`src/rtl/reg_write_arbiter.sv`:
```
// reg_write_arbiter: round-robin arbiter sharing one WIDTH-bit register between
// NREQ requesters. A grant lasts one cycle; the granted requester's data is
// captured on the following edge if it still requests, otherwise the grant aborts.
// Optional burst lock is enabled by defining REGARB_LOCK_EN (adds the Lock port).
module reg_write_arbiter #(
    parameter int NREQ  = 4,
    parameter int WIDTH = 8,
    parameter int IDW   = 2
) (
    input  logic                  Clk,
    input  logic                  Rst,
    input  logic [NREQ-1:0]       Req,
    input  logic [NREQ*WIDTH-1:0] Din,
`ifdef REGARB_LOCK_EN
    input  logic [NREQ-1:0]       Lock,
`endif
    output logic [NREQ-1:0]       Gnt,
    output logic [WIDTH-1:0]      Q,
    output logic                  Upd,
    output logic [IDW-1:0]        Owner
);

    typedef enum logic {IDLE, GRANT} state_t;

    state_t           state, state_n;
    logic [IDW-1:0]   ptr, ptr_n;       // last requester served; scan starts after it
    logic [IDW-1:0]   win, win_n;       // requester holding the current grant
    logic [NREQ-1:0]  gnt_n;
    logic [WIDTH-1:0] q_n;
    logic             upd_n;
    logic [IDW-1:0]   owner_n;
    logic             scan_found;
    logic [IDW-1:0]   scan_idx;

    // Round-robin scan: first asserted request from ptr+1 upward, wrapping at NREQ.
    always_comb begin
        // NOTE: every signal written here gets a default first, so no path leaves
        // it unassigned and no latch is inferred.
        scan_found = 1'b0;
        scan_idx   = '0;
        for (int k = 1; k <= NREQ; k++) begin
            if (!scan_found && Req[(int'(ptr) + k) % NREQ]) begin
                scan_found = 1'b1;
                scan_idx   = IDW'((int'(ptr) + k) % NREQ);
            end
        end
    end

    // Next-state and next-output logic; all outputs are registered from these.
    always_comb begin
        state_n = state;
        ptr_n   = ptr;
        win_n   = win;
        gnt_n   = '0;
        q_n     = Q;
        upd_n   = 1'b0;
        owner_n = Owner;
        case (state)
            IDLE: begin
                if (scan_found) begin
                    win_n   = scan_idx;
                    gnt_n   = NREQ'(1) << scan_idx;
                    state_n = GRANT;
                end
            end
            GRANT: begin
                state_n = IDLE;
                // A withdrawn request aborts: register, owner and pointer untouched.
                if (Req[win]) begin
                    q_n     = Din[win*WIDTH +: WIDTH];
                    owner_n = win;
                    upd_n   = 1'b1;
`ifdef REGARB_LOCK_EN
                    // Locked winner: park the pointer just before it so it wins again.
                    if (Lock[win])
                        ptr_n = (win == '0) ? IDW'(NREQ - 1) : win - 1'b1;
                    else
                        ptr_n = win;
`else
                    ptr_n = win;
`endif
                end
            end
            default: state_n = IDLE;
        endcase
    end

    // State and output registers with asynchronous active-high reset.
    always_ff @(posedge Clk or posedge Rst) begin
        // NOTE: sequential state uses non-blocking assignments so every register
        // samples pre-edge values regardless of statement order.
        if (Rst) begin
            // NOTE: the shared register bank is reset too; Q must read 0 during reset.
            state <= IDLE;
            ptr   <= IDW'(NREQ - 1);
            win   <= '0;
            Gnt   <= '0;
            Q     <= '0;
            Upd   <= 1'b0;
            Owner <= '0;
        end else begin
            state <= state_n;
            ptr   <= ptr_n;
            win   <= win_n;
            Gnt   <= gnt_n;
            Q     <= q_n;
            Upd   <= upd_n;
            Owner <= owner_n;
        end
    end

endmodule

```
`config.mk`:
```
export PLATFORM = ihp-sg13g2
export DESIGN_NAME = reg_write_arbiter
export DESIGN_NICKNAME = d
export VERILOG_FILES = /design/src/rtl/reg_write_arbiter.sv
export SDC_FILE = /design/constraint.sdc
export NUM_CORES = 1
export LEC_CHECK = 0
export BUFFER_PORTS_ARGS = -buffer_cell sg13g2_buf_2
export CORE_ASPECT_RATIO = 0.7
export CORE_MARGIN = 18
export CORE_UTILIZATION = 30
export DETAILED_ROUTE_END_ITERATION = 7
export HOLD_SLACK_MARGIN = 0.12
export MAX_ROUTING_LAYER = Metal4
export SLEW_MARGIN = 20
export SYNTH_ARGS = -nofsm -noshare
export SYNTH_HDL_FRONTEND = slang
export SYNTH_SLANG_ARGS = --single-unit
```
`constraint.sdc`:
```
create_clock -name Clk -period 1.7 [get_ports Clk]
set_input_delay 0.17 -clock Clk [delete_from_list [all_inputs] [get_ports Clk]]
set_output_delay 0.17 -clock Clk [all_outputs]
set_load 0.02 [all_outputs]
```
==> impl_metrics.csv <==
group,metric,value,unit
outcome,status,"finished clean",
clock_tree,cts_resized,0,
placement,dp_cells,134,
timing,setup_tns,0,ns
clock_tree,cts.clk_slew.worst_paths,0.04,ns
timing,fin_ws,0.466,ns
job,cap_violations,0,
logic_synthesis,syn_nets,117,
critical_path,critPathMaxFanout,7,
worst_hold_path,hp-class,"in2async",
floorplanning,fp-row-count,17,
pwr,power_density,822,nW/um^2
final_layout,antenna_cells,0,
critical_path,start_kind,"register",
floorplanning,io-pin-count,53,
clock_tree,cts_buffer_depth,2,
floorplanning,initial_core_util,31.4,%
final_layout,finalNonFillerCells,139,
clock_tree,cts_buffers,5,
critical_path,worstPathArrival,1.30,ns
grt,track_usage,6.27,%
critical_path,crit_type,"reg2reg",
timing,finalSetupViolations,0,
floorplanning,taps,0,
pwr,leakagePower,245,nW
detailed_routing,postRouteAntennaNets,0,
logic_synthesis,synthCells,79,
clock_tree,h-tree-depth,2,
timing,hold_viol_final,0,
detailed_routing,routed_wl,4410,um
placement,place.gp.congestion,0.677,
timing,grt_setup_unrepaired,"false",
detailed_routing,first_pass_iters,3,
final_layout,fin_nets,179,
logic_synthesis,syn_area,1930,sq um
timing,whs,0.287,ns
final_layout,syn_to_final_growth,27.2,%
detailed_routing,wl_per_cell,31.7,um
timing,worst_slew_pin_slew,0.286,ns
detailed_routing,viasPerCell,5.93,
placement,portBuffers,52,
critical_path,worst_ep_required_time,1.77,ns
placement,dpl.hpwl,3680,um
detailed_routing,drt-initial-drc-count,62,
timing,fmax,811,MHz
pwr,peakVddDrop,5290,uV
clock_tree,cts_tree,"done",
timing,period_share,72.6,%
critical_path,cp-end-kind,"register",
grt,grt-ovfl-total,0,
clock_tree,cts_root_buf,"buf_4",
floorplanning,die_h,103,um
timing,max-slew-margin-rel,88.6,%
detailed_routing,drc,0,
timing,maxSlewViolCount,0,
logic_synthesis,synth.yosys.warnings,1,
clock_tree,clock_latency,0.18,ns
floorplanning,die_area,13600,sq um
floorplanning,dieWidth,132,um
logic_synthesis,synth_seq_cells,20,
logic_synthesis,ys_seq_area_share,50.8,%
clock_tree,cts_hold_buf,0,
detailed_routing,vias,824,
floorplanning,core-area,6140,sq um
timing,drv_fanout,0,
timing,skew,0.00398,ns
pwr,fin_total_pwr,2.01,mW
logic_synthesis,syn_avg_cell_area,24.4,sq um
placement,dp_slack,0.460,ns
logic_synthesis,ys_types,24,
timing,min_period,1.23,ns
final_layout,drive_above_1_share,43.2,%
grt,antenna_found_initial,0,
grt,grt_pass1_wl,6530,um
grt,grt_start_max_net_pins,8,
clock_tree,cts_num_sinks,20,
clock_tree,cts_setup_buffers,0,
grt,grt_pass1_vias,926,
per-layer routing:
metal,track usage [%],part of all wire [%],wire length (um)
Metal4,0.210,1.2,54
Metal3,7.47,48,2100
Metal5,-,0,0
Metal2,10.7,51,2250
kinds of logic (layout without fill, tap and decap cells):
group	after synthesis	after routing	synth area share [%]
multiplexers	21	21	28.1
AND/OR/NAND/NOR	21	21	11.3
flip-flops	20	20	50.8
AO/OA/AOI/OAI	9	9	4.99
buffers and inverters	8	68	4.80
metrics by stage:
stage | area, sq um | utilization (%)
after detailed placement | 2380 | 38.8
final | 2450 | 39.9
after floorplan | 1930 | -
after CTS | 2450 | 39.9
after global placement | 2380 | 38.8
after global routing | 2450 | 39.9
layout make-up:
type | count | area, sq um
fillers | 378 | 3690
clock buffers | 5 | 72.6
inverters | 4 | 21.8
repair buffers | 59 | 523
multi-input cells | 51 | 855
flip-flops and latches | 20 | 980
sequential cells by signal, indices dropped and copies added, names as in the netlist:
signal / flops
Q: 8
Upd: 1
win: 2
Owner: 2
ptr: 2
state: 1
Gnt: 4
critical path, cell delays in order, from the launching register on:
cell and delay, ns:
dfrbpq_1 0.25, mux2_1 0.17, nand3b_1 0.17, nand2_2 0.12
buf_1 0.21, mux2_1 0.21
final timing paths:
| check | cells after the start | from | slack, ns | to |
|---|---|---|---|---|
| min | 2 | Rst | 0.29 | ptr[0] |
| max reg2reg | 5 | win[1] | 0.47 | Q[6] |
| min reg2reg | 1 | Q[1] | 0.32 | Q[1] |
| max in group asynchronous | 3 | Rst | 1.14 | Q[1] |
| min in group Clk | 4 | Req[0] | 0.29 | win[0] |
| max | 5 | win[1] | 0.47 | Q[6] |
placed cells by master, fill, tap and decap left out, types with 4 or more instances in the layout:
cell / netlist / final
dfrbpq_1: 20 / 20
buf_4: 0 / 5
inv_1: 4 / 4
buf_1: 0 / 7
buf_2: 1 / 52
mux4_1: 8 / 8
mux2_1: 13 / 13
cell usage after synthesis:
cell type | count | area share (%)
a22oi_1 | 2 | 1.1
nand2_2 | 1 | 0.56
inv_1 | 4 | 1.1
and3_1 | 1 | 0.66
dlygate4sd1_1 | 1 | 0.75
nor3_1 | 3 | 1.4
nor4_1 | 1 | 0.56
nand3_1 | 3 | 1.4
buf_2 | 1 | 0.47
a21oi_1 | 1 | 0.47
nor2b_1 | 2 | 0.94
and3_2 | 1 | 0.66
nand2b_1 | 3 | 1.4
nor2_1 | 1 | 0.38
o21ai_1 | 3 | 1.4
dfrbpq_1 | 20 | 51
and2_1 | 1 | 0.47
nor4_2 | 1 | 1.1
mux4_1 | 8 | 16
a21o_1 | 3 | 2.0
mux2_1 | 13 | 12
buf_8 | 2 | 2.4
nand2_1 | 1 | 0.38
nand3b_1 | 2 | 1.3
report_power, final:
part	switching (mW)	internal, mW	total, mW
Combinational	0.327	0.457	0.784
Clock	0.0972	0.108	0.205
Sequential	0.103	0.921	1.02
Total	0.527	1.49	2.01
Power figures use the tool's default switching activity.
